[src/rtl/rom_data_server_pkg.sv]
// Shared constants for the ROM data server: default widths, table depths
// and the load/ready state encoding.
package rom_data_server_pkg;

  localparam int AW_DEF  = 8;
  localparam int DW_DEF  = 8;
  localparam int RW_DEF  = 2;
  localparam int CAW_DEF = 2;

  localparam int C_DEPTH = 1 << CAW_DEF;
  localparam int D_DEPTH = 1 << AW_DEF;

  localparam logic [15:0] REQ_CNT_MAX = 16'hFFFF;

  typedef enum logic [1:0] {
    EMPTY = 2'd0,
    LOAD  = 2'd1,
    READY = 2'd2
  } state_t;

endpackage

[src/rtl/rom_data_server_if.sv]
// Fetch bus between the data-fetch stage (master) and the ROM data server (slave).
// A request is a one-cycle ce pulse; the matching rsp_valid rises exactly one cycle later.
interface rom_data_server_if #(
  parameter int AW  = 8,
  parameter int DW  = 8,
  parameter int RW  = 2,
  parameter int CAW = 2
);
  logic           ce_rom_C;
  logic [CAW-1:0] addr_rom_C;
  logic           ce_rom_read_and_D;
  logic [AW-1:0]  addr_rom_read_and_D;
  logic [DW-1:0]  data;
  logic [DW-1:0]  d_i;
  logic [RW-1:0]  read_i;
  logic           rsp_valid_C;
  logic           rsp_valid_D;

  modport master (
    output ce_rom_C, addr_rom_C, ce_rom_read_and_D, addr_rom_read_and_D,
    input  data, d_i, read_i, rsp_valid_C, rsp_valid_D
  );

  modport slave (
    input  ce_rom_C, addr_rom_C, ce_rom_read_and_D, addr_rom_read_and_D,
    output data, d_i, read_i, rsp_valid_C, rsp_valid_D
  );
endinterface

[src/rtl/rom_data_server_rom_table_1p.sv]
// Single-write / single-read synchronous table. The storage is never reset;
// only the registered read port is, and clr forces it to zero.
module rom_table_1p #(
  parameter int W     = 8,
  parameter int DEPTH = 256
) (
  input  logic                     clk,
  input  logic                     rst_n,
  input  logic                     we,
  input  logic [$clog2(DEPTH)-1:0] waddr,
  input  logic [W-1:0]             wdata,
  input  logic                     re,
  input  logic                     clr,
  input  logic [$clog2(DEPTH)-1:0] raddr,
  output logic [W-1:0]             rdata
);

  logic [W-1:0] mem [DEPTH];

  always_ff @(posedge clk) begin
    if (we) mem[waddr] <= wdata;
  end

  // rdata holds its value when neither re nor clr is asserted
  always_ff @(posedge clk or negedge rst_n) begin
    if (!rst_n) begin
      rdata <= '0;
    end else if (clr) begin
      rdata <= '0;
    end else if (re) begin
      rdata <= mem[raddr];
    end
  end

endmodule

[src/rtl/rom_data_server.sv]
// Responder for the fetch stage: C, D and read-base tables, filled through a
// load port before the server goes READY, then read with one-cycle latency.
module rom_data_server
  import rom_data_server_pkg::*;
#(
  parameter int AW  = AW_DEF,
  parameter int DW  = DW_DEF,
  parameter int RW  = RW_DEF,
  parameter int CAW = CAW_DEF
) (
  input  logic              clk,
  input  logic              rst_n,
  input  logic              ld_en,
  input  logic              ld_sel,
  input  logic [AW-1:0]     ld_addr,
  input  logic [DW-1:0]     ld_d,
  input  logic [RW-1:0]     ld_read,
  input  logic              ld_done,
  rom_data_server_if.slave  bus,
  output logic              rsp_err,
  output logic              ld_err,
  output logic              ready,
  output logic [15:0]       req_cnt,
  output state_t            state
);

  localparam int CD = 1 << CAW;
  localparam int DD = 1 << AW;

  logic [DW-1:0] ctab [CD];

  logic serve;
  logic ld_ok;
  logic any_req;

  assign serve   = (state == READY);
  assign ld_ok   = ld_en && !serve;
  assign any_req = bus.ce_rom_C || bus.ce_rom_read_and_D;

  always_ff @(posedge clk or negedge rst_n) begin
    if (!rst_n) begin
      state           <= EMPTY;
      ready           <= 1'b0;
      ld_err          <= 1'b0;
      rsp_err         <= 1'b0;
      bus.rsp_valid_C <= 1'b0;
      bus.rsp_valid_D <= 1'b0;
      bus.data        <= '0;
      req_cnt         <= '0;
      for (int i = 0; i < CD; i++) ctab[i] <= '0;
    end else begin
      ld_err          <= ld_en && serve;
      rsp_err         <= any_req && !serve;
      bus.rsp_valid_C <= bus.ce_rom_C;
      bus.rsp_valid_D <= bus.ce_rom_read_and_D;

      // Requests outside READY still get a strobe so the requester never stalls
      if (bus.ce_rom_C) bus.data <= serve ? ctab[bus.addr_rom_C] : '0;

      if (serve && any_req && (req_cnt != REQ_CNT_MAX)) req_cnt <= req_cnt + 16'd1;

      if (ld_ok && !ld_sel) ctab[ld_addr[CAW-1:0]] <= ld_d;

      case (state)
        EMPTY: begin
          if (ld_en && ld_done) begin
            state <= READY;
            ready <= 1'b1;
          end else if (ld_en) begin
            state <= LOAD;
          end
        end
        LOAD: begin
          if (ld_done) begin
            state <= READY;
            ready <= 1'b1;
          end
        end
        READY: begin
          ready <= 1'b1;
        end
        default: begin
          state <= EMPTY;
          ready <= 1'b0;
        end
      endcase
    end
  end

  rom_table_1p #(.W(DW), .DEPTH(DD)) u_dtab (
    .clk   (clk),
    .rst_n (rst_n),
    .we    (ld_ok && ld_sel),
    .waddr (ld_addr),
    .wdata (ld_d),
    .re    (bus.ce_rom_read_and_D && serve),
    .clr   (bus.ce_rom_read_and_D && !serve),
    .raddr (bus.addr_rom_read_and_D),
    .rdata (bus.d_i)
  );

  rom_table_1p #(.W(RW), .DEPTH(DD)) u_rtab (
    .clk   (clk),
    .rst_n (rst_n),
    .we    (ld_ok && ld_sel),
    .waddr (ld_addr),
    .wdata (ld_read),
    .re    (bus.ce_rom_read_and_D && serve),
    .clr   (bus.ce_rom_read_and_D && !serve),
    .raddr (bus.addr_rom_read_and_D),
    .rdata (bus.read_i)
  );

endmodule

[src/flat_wrapper.sv]
// flat-port wrapper written by rule: the top's interface ports become plain ports
module rom_data_server_flat import rom_data_server_pkg::*;
#(
  parameter int AW  = AW_DEF,
  parameter int DW  = DW_DEF,
  parameter int RW  = RW_DEF,
  parameter int CAW = CAW_DEF
)
  (clk, rst_n, ld_en, ld_sel, ld_addr, ld_d, ld_read, ld_done, rsp_err, ld_err, ready, req_cnt, state, bus_ce_rom_C, bus_addr_rom_C, bus_ce_rom_read_and_D, bus_addr_rom_read_and_D, bus_data, bus_d_i, bus_read_i, bus_rsp_valid_C, bus_rsp_valid_D);
  rom_data_server_if #(.AW(AW), .DW(DW), .RW(RW), .CAW(CAW)) bus_i ();
  input  logic clk;
  input  logic rst_n;
  input  logic ld_en;
  input  logic ld_sel;
  input  logic [AW-1:0] ld_addr;
  input  logic [DW-1:0] ld_d;
  input  logic [RW-1:0] ld_read;
  input  logic ld_done;
  output logic rsp_err;
  output logic ld_err;
  output logic ready;
  output logic [15:0] req_cnt;
  output state_t state;
  input wire logic [$bits(bus_i.ce_rom_C)-1:0] bus_ce_rom_C;
  input wire logic [$bits(bus_i.addr_rom_C)-1:0] bus_addr_rom_C;
  input wire logic [$bits(bus_i.ce_rom_read_and_D)-1:0] bus_ce_rom_read_and_D;
  input wire logic [$bits(bus_i.addr_rom_read_and_D)-1:0] bus_addr_rom_read_and_D;
  output wire logic [$bits(bus_i.data)-1:0] bus_data;
  output wire logic [$bits(bus_i.d_i)-1:0] bus_d_i;
  output wire logic [$bits(bus_i.read_i)-1:0] bus_read_i;
  output wire logic [$bits(bus_i.rsp_valid_C)-1:0] bus_rsp_valid_C;
  output wire logic [$bits(bus_i.rsp_valid_D)-1:0] bus_rsp_valid_D;
  assign bus_i.ce_rom_C = bus_ce_rom_C;
  assign bus_i.addr_rom_C = bus_addr_rom_C;
  assign bus_i.ce_rom_read_and_D = bus_ce_rom_read_and_D;
  assign bus_i.addr_rom_read_and_D = bus_addr_rom_read_and_D;
  assign bus_data = bus_i.data;
  assign bus_d_i = bus_i.d_i;
  assign bus_read_i = bus_i.read_i;
  assign bus_rsp_valid_C = bus_i.rsp_valid_C;
  assign bus_rsp_valid_D = bus_i.rsp_valid_D;
  rom_data_server #(.AW(AW), .DW(DW), .RW(RW), .CAW(CAW)) u_core (.clk(clk), .rst_n(rst_n), .ld_en(ld_en), .ld_sel(ld_sel), .ld_addr(ld_addr), .ld_d(ld_d), .ld_read(ld_read), .ld_done(ld_done), .bus(bus_i), .rsp_err(rsp_err), .ld_err(ld_err), .ready(ready), .req_cnt(req_cnt), .state(state));
endmodule
[config.mk]
export PLATFORM = asap7
export DESIGN_NAME = rom_data_server_flat
export DESIGN_NICKNAME = d
export VERILOG_FILES = /design/src/rtl/rom_data_server_pkg.sv /design/src/rtl/rom_data_server_if.sv /design/src/rtl/rom_data_server_rom_table_1p.sv /design/src/rtl/rom_data_server.sv /design/src/flat_wrapper.sv
export SDC_FILE = /design/constraint.sdc
export NUM_CORES = 2
export LEC_CHECK = 0
export BUFFER_PORTS_ARGS = -buffer_cell BUFx2_ASAP7_75t_R
export CAP_MARGIN = 20
export CORE_MARGIN = 2
export CORE_UTILIZATION = 47
export CORNER = BC
export CTS_CLUSTER_DIAMETER = 40
export DETAILED_ROUTE_END_ITERATION = 12
export PLACE_DENSITY = 0.67
export SYNTH_ARGS = -nofsm -noshare
export SYNTH_HDL_FRONTEND = slang
export SYNTH_SLANG_ARGS = --single-unit
[constraint.sdc]
# times in ps, capacitances in fF
create_clock -name clk -period 280 [get_ports clk]
set_input_delay 28 -clock clk [delete_from_list [all_inputs] [get_ports clk]]
set_output_delay 28 -clock clk [all_outputs]
set_load 3 [all_outputs]
# Word level (Yosys, flattened, before mapping)
# Memories as Yosys holds them, arrays and structs flattened.
# Cells that the tools add are included.
[classes] add_sub_neg=1 multipliers=0 div=0 magnitude_cmp=3 eq_ne=6 shifts=0 mux=20 n_bitwise=3 n_reduce_logical=18
[op_table] cell="$mux W8" count=6
[op_table] cell="$bwmux W32" count=1
[op_table] cell="$add A16 B1 Y16 const B" count=1
[op_table] cell="$bmux W8 S2" count=1
[op_table] cell="$demux W8 S2" count=1
[op_table] cell="$ne A16 B16 Y1 const B" count=1
[op_table] cell="$logic_and A1 B1 Y1" count=11
[op_table] cell="$mux W2" count=5
[op_table] cell="$ge A3 B3 Y1 const B" count=2
[op_table] cell="$not A2 Y3" count=2
[op_table] cell="$pmux W2 S3" count=1
[op_table] cell="$mux W1" count=4
[op_table] cell="$lt A3 B1 Y1 const B" count=1
[op_table] cell="$ne A3 B2 Y1 const B" count=1
[op_table] cell="$pmux W1 S3" count=1
[op_table] cell="$reduce_and A3 Y1" count=1
[op_table] cell="$eq A2 B1 Y1 const B" count=1
[op_table] cell="$eq A2 B2 Y1 const B" count=1
[op_table] cell="$logic_not A1 Y1" count=2
[op_table] cell="$logic_not A2 Y1" count=1
[op_table] cell="$ne A2 B1 Y1 const B" count=1
[op_table] cell="$ne A2 B2 Y1 const B" count=1
[op_table] cell="$reduce_and A2 Y1" count=1
[op_table] cell="$reduce_bool A2 Y1" count=1
[op_table] cell="2 further kinds" count=2
[totals] regBits=73 latch_bits=0 ram_bits=2560 mem_bits_ro=0 inputBits=35 output_inout_bits=41 wordCells=67 mem_count=2
[memory_table] memory="u_core.u_dtab.mem" words=256 word_bits=8 read_ports=1 rd_ports_with_merged_regs=0 wr=1 line_no="rom_data_server_rom_table_1p.sv:18" rtl="logic [W-1:0] mem [DEPTH];"
[memory_table] memory="u_core.u_rtab.mem" words=256 word_bits=2 read_ports=1 rd_ports_with_merged_regs=0 wr=1 line_no="rom_data_server_rom_table_1p.sv:18"

# Longest topological paths before layout
[depth] depth_word=6 depth_mapped=13

# Cells and area by module
# From an unflattened synthesis, not the netlist that was laid out.
[unflattened] hier_cells=13937 area_unflattened_um2=1801.957
[by_module_without_submodules] mod="rom_table_1p at u_core.u_dtab" instances=1 cells_each=10693 area_each_um2=1382.578
[by_module_without_submodules] mod="rom_table_1p at u_core.u_rtab" instances=1 cells_each=2912 area_each_um2=372.271
[by_module_without_submodules] mod="rom_data_server" instances=1 cells_each=332 area_each_um2=47.108

# Least setup slack after synthesis
# No wires, ideal clock.
[synth_path] kind="register to register" start="reg u_core.state[1]" end="mem u_core.u_dtab.mem[215][4]" setup_time_ps=15.1 t_arrival_ps=271.1 required_ps=264.9 path_slack_ps=-6.1 stages_incl_launch_ff=12 path_buffers=3 path_cell_list="DFFASRHQNx1 -> INVx2 -> NAND2x1 -> AND3x1 -> AND3x1 -> AND3x1 -> BUFx2 -> BUFx3 -> NAND2x1 -> BUFx2 -> NAND2x1 -> OA21x2"
[synth_between] elab_chain_cells=6
[synth_rtl] element="start: declaration" line_no="rom_data_server.sv:24" rtl="output state_t state"
[synth_rtl] element="start signal: assignment" line_no="rom_data_server.sv:42" rtl="state <= EMPTY;"
[synth_rtl] element="start signal: assignment" line_no="rom_data_server.sv:67" rtl="state <= READY;"
[synth_rtl] element="start signal: assignment" line_no="rom_data_server.sv:70" rtl="state <= LOAD;"
[synth_rtl] element="$eq A2 B2 Y1" line_no="rom_data_server.sv:36" rtl="assign serve = (state == READY);"
[synth_rtl] element="$logic_not A1 Y1" line_no="rom_data_server.sv:37" rtl="assign ld_ok = ld_en && !serve;"
[synth_rtl] element="$logic_and A1 B1 Y1" line_no="rom_data_server.sv:37"
[synth_rtl] element="$logic_and A1 B1 Y1" line_no="rom_data_server.sv:93" rtl=".we (ld_ok && ld_sel),"
[synth_rtl] element="$mux W1" line_no="rom_data_server_rom_table_1p.sv:21" rtl="if (we) mem[waddr] <= wdata;"
[synth_rtl] element="$mux W1 (implied by the code)" line_no="rom_data_server_rom_table_1p.sv:21"
[synth_rtl] element="end: declaration" line_no="rom_data_server_rom_table_1p.sv:18"
# No other way between the ends.

# Worst setup path after layout
[layout_path] start="reg u_core.state[1]" end="mem u_core.u_dtab.mem[18][5]"
# The elaborated chain is that of the path after synthesis.

==> impl_metrics.json <==
{
  "yosys_reg_bits": 2633,
  "final_min_period_over_clock_period": 0.988,
  "crit_path_max_fanout": 13,
  "floorplan.die_area_sq_mm": 0.00435,
  "cts_max_path_buffers": 4,
  "timing.setup.tns_ps": 0,
  "tritoncts.num_buffers": 141,
  "fin_worst_skew_ps": 12.1,
  "synthCells": 13989,
  "synthDistinctLibCells": 42,
  "total_power_mw": 32.3,
  "synthTopCellsByCount": "NAND2x1_ASAP7_75t_R (2,892), DFFHQNx1_ASAP7_75t_R (2,560), OA21x2_ASAP7_75t_R (1,946)",
  "clock_power_share": 0.403,
  "area_growth_pct": 9.68,
  "worst_ep_required_time_ps": 366,
  "ys_warn_count": 1,
  "detailedRoute.firstIterationViolations": 3374,
  "gp_congestion": 0.603,
  "timing.final.ws_setup_ps": 3.37,
  "grt_first_pass_wirelength_microns": 70600,
  "slew_viol_final": 0,
  "detailedPlace.worstSlack_ps": -48.7,
  "synthDominantAreaCellType": "DFFHQNx1_ASAP7_75t_R",
  "num-nets-final": 14502,
  "synth_flop_cell": "DFFHQNx1_ASAP7_75t_R",
  "power.ir.vdd_worst_uv": 10900,
  "r2r_cells": 11,
  "clk_latency_ps": 106,
  "cts.root.buffer_cell": "BUFx16f_ASAP7_75t_R",
  "grt_pass1_vias": 109810,
  "cell_total_after_placement": 14847,
  "seqPwrFrac": 0.476,
  "fmaxAchievable_mhz": 3610,
  "chipWidth_microns": 65.9,
  "routed_wire_length_per_instance_microns": 3.28,
  "grt_max_degree": 74,
  "switching_share": 0.237,
  "boundaryPins": 76,
  "power-per-cell-area_mw_per_mm2": 16300,
  "post_route_hold_slack_ps": 17.5,
  "timing.slew.headroom": 0.402,
  "fp-row-count": 228,
  "chipHeight_microns": 65.9,
  "drtAntennaViolNets": 0,
  "post_route_insts_no_fill": 15252,
  "worst-setup-path-type": "register to register",
  "timing_worst_slew_pin_value_ps": 191,
  "synth_area_leaders": "DFFHQNx1_ASAP7_75t_R (41%), NAND2x1_ASAP7_75t_R (14%), OA21x2_ASAP7_75t_R (11%)",
  "detail_route.first_pass.iterations": 6,
  "fraction_of_post_synthesis_cell_area_in_the_top_cell_type_by_area": 0.414,
  "static_leakage_nw": 1480,
  "synth.avg_cell_area_sq_um": 0.129,
  "port_buffers": 75,
  "cts_htree_levels": 4,
  "layout_cell_area_excl_fill_sq_mm": 0.00198,
  "finalWirelength_microns": 50000,
  "startpoint_type": "register",
  "global_route_usage_sum": 0.132,
  "worstSetupEndpointType": "register",
  "hp-class": "input port to asynchronous set/reset pin",
  "clock_pin_slew_on_the_worst_setup_and_hold_paths_ps": 16,
  "final_period_minus_worst_setup_slack_ps": 277,
  "core_area_sq_mm": 0.00381,
  "drv_cap": 0,
  "filler_cell_count": 18899,
  "status": "finished clean",
  "vias_per_cell": 8.63,
  "numClockSinks": 2633,
  "dp.final_hpwl_microns": 34100,
  "setup-violations-final": 0,
  "fin_util": 0.519,
  "fraction_of_registers_with_async_set_reset": 0.0277,
  "rsz0062_at_grt": "yes",
  "detail_route.drc_violations": 0,
  "power.combinational.fraction": 0.121,
  "syn-cell-area_sq_mm": 0.00180,
  "final-hold-violation-count": 0,
  "post-synth-top-count-cell": "NAND2x1_ASAP7_75t_R",
  "initial_core_util": 0.473,
  "detailed_place.area_sq_mm": 0.00189,
  "internal_power_contribution_mw": 24.6,
  "ratio_of_cells_with_drive_above_1_in_the_final_layout": 0.373,
  "timing.critical_path.arrival_ps": 363,
  "cts_tree": "done",
  "synth.yosys.seq_area_share": 0.430,
  "switchingPower_mw": 7.63,
  "via_count": 131620,
  "antenna-diode-count": 0,
  "grt_overflow_total": 0
}
[state kept, by name (all words and copies together) (netlist names)]
register                count
u_core.bus.data             8
u_core.bus.rsp_valid_C      1
u_core.bus.rsp_valid_D      1
u_core.ctab                32
u_core.ld_err               1
u_core.ready                1
u_core.req_cnt             16
u_core.rsp_err              1
u_core.state                2
u_core.u_dtab.mem        2048
u_core.u_dtab.rdata         8
u_core.u_rtab.mem         512
u_core.u_rtab.rdata         2
[layer usage]
layer  wire length (microns)  track usage  share of wire
M2                     18500        0.320           0.37
M3                     23400        0.261           0.47
M4                      6730       0.0381           0.13
M5                      1290       0.0218          0.026
M6                        10            0        0.00020
M7                        12     0.000202        0.00024
[cells in the final DEF, fill, tap and decap left out, types with 13 or more instances in the layout]
cell	synthesis	routed
OA33x2_ASAP7_75t_R	37	37
NOR2x1_ASAP7_75t_R	102	101
AND3x1_ASAP7_75t_R	779	765
AO33x2_ASAP7_75t_R	20	20
BUFx6f_ASAP7_75t_R	8	581
DFFASRHQNx1_ASAP7_75t_R	73	73
AOI21x1_ASAP7_75t_R	50	50
AO21x1_ASAP7_75t_R	1257	1257
OAI22x1_ASAP7_75t_R	13	13
NAND2x2_ASAP7_75t_R	6	33
DFFHQNx1_ASAP7_75t_R	2560	2560
OR4x1_ASAP7_75t_R	145	145
BUFx2_ASAP7_75t_R	1216	228
TIEHIx1_ASAP7_75t_R	1	73
AND2x2_ASAP7_75t_R	359	353
BUFx4f_ASAP7_75t_R	10	34
OA211x2_ASAP7_75t_R	896	896
OAI21x1_ASAP7_75t_R	94	94
AO221x1_ASAP7_75t_R	51	51
AND4x1_ASAP7_75t_R	16	14
BUFx16f_ASAP7_75t_R	0	17
BUFx24_ASAP7_75t_R	0	135
AOI211x1_ASAP7_75t_R	152	152
NAND2x1_ASAP7_75t_R	2892	2865
INVx3_ASAP7_75t_R	0	18
BUFx12_ASAP7_75t_R	0	15
INVx1_ASAP7_75t_R	796	792
AO32x1_ASAP7_75t_R	29	29
OR2x2_ASAP7_75t_R	238	238
OA21x2_ASAP7_75t_R	1946	1946
OR3x1_ASAP7_75t_R	84	84
BUFx3_ASAP7_75t_R	111	798
[worst max-delay path, cell delays in order, from the launching register on]
cell and delay, ps:
DFFASRHQNx1_ASAP7_75t_R 46, INVx2_ASAP7_75t_R 8, NAND2x1_ASAP7_75t_R 10, AND3x1_ASAP7_75t_R 22
BUFx6f_ASAP7_75t_R 15, AND3x2_ASAP7_75t_R 30, AND2x2_ASAP7_75t_R 22, BUFx6f_ASAP7_75t_R 18
NAND2x2_ASAP7_75t_R 15, BUFx6f_ASAP7_75t_R 20, NAND2x1_ASAP7_75t_R 9, OA21x2_ASAP7_75t_R 16
[layout make-up]
| class | count | area [sq um] | share of cell area |
|---|---|---|---|
| tap | 686 | 20.0 | 0.0101 |
| clock buffer | 220 | 73.2 | 0.0370 |
| timing repair buffer | 1609 | 173 | 0.0877 |
| sequential | 2633 | 774 | 0.392 |
| multi-input combinational | 9211 | 895 | 0.453 |
| tie | 73 | 3.19 | 0.00162 |
| inverter | 798 | 35.1 | 0.0178 |
| clock inverter | 22 | 2.68 | 0.00136 |
[power by group through the flow]
stage / Sequential [mW] / Clock, mW / Combinational [mW]
after floorplan: 15.8 / 0 / 2.87
after global routing: 15.4 / 13.4 / 4.03
after detailed placement: 15.9 / 0 / 3.79
final: 15.4 / 13.0 / 3.91
after CTS: 15.4 / 13.0 / 3.87
after global placement: 15.9 / 0 / 3.78
[what timing repair did]
action,CTS,global route
pin swaps,0,4
gates cloned,1,14
endpoints found under the hold margin,1995,0
setup buffers,2,10
hold buffers,136,0
endpoints found under the setup margin,104,629
[cells by family (layout without fill, tap and decap cells)]
| kind of cell | after synthesis | count (layout) | share of synthesized area |
|---|---|---|---|
| other | 1 | 73 | 0.0000243 |
| AO/OA/AOI/OAI | 4563 | 4563 | 0.267 |
| AND/OR/NAND/NOR | 4638 | 4638 | 0.227 |
| buffers and inverters | 2144 | 2649 | 0.0753 |
| XOR/XNOR | 10 | 10 | 0.000890 |
| flip-flops | 2633 | 2633 | 0.430 |
[final timing paths]
kind / startpoint / to / slack (ps)
worst max-delay path: u_core.state[1]$_DFFE_PN0P_ / u_core.u_dtab.mem[18][5]$_DFFE_PP_ / 3
worst min-delay path: rst_n / u_core.ld_err$_DFF_PN0_ / 18
worst max register to register: u_core.state[1]$_DFFE_PN0P_ / u_core.u_dtab.mem[18][5]$_DFFE_PP_ / 3
worst min register to register: u_core.u_dtab.mem[49][3]$_DFFE_PP_ / u_core.u_dtab.mem[49][3]$_DFFE_PP_ / 36
max in group asynchronous: rst_n / u_core.req_cnt[2]$_DFFE_PN0P_ / 205
min in group clk: ld_en / u_core.ld_err$_DFF_PN0_ / 24
(Power assumes the default switching activity.)
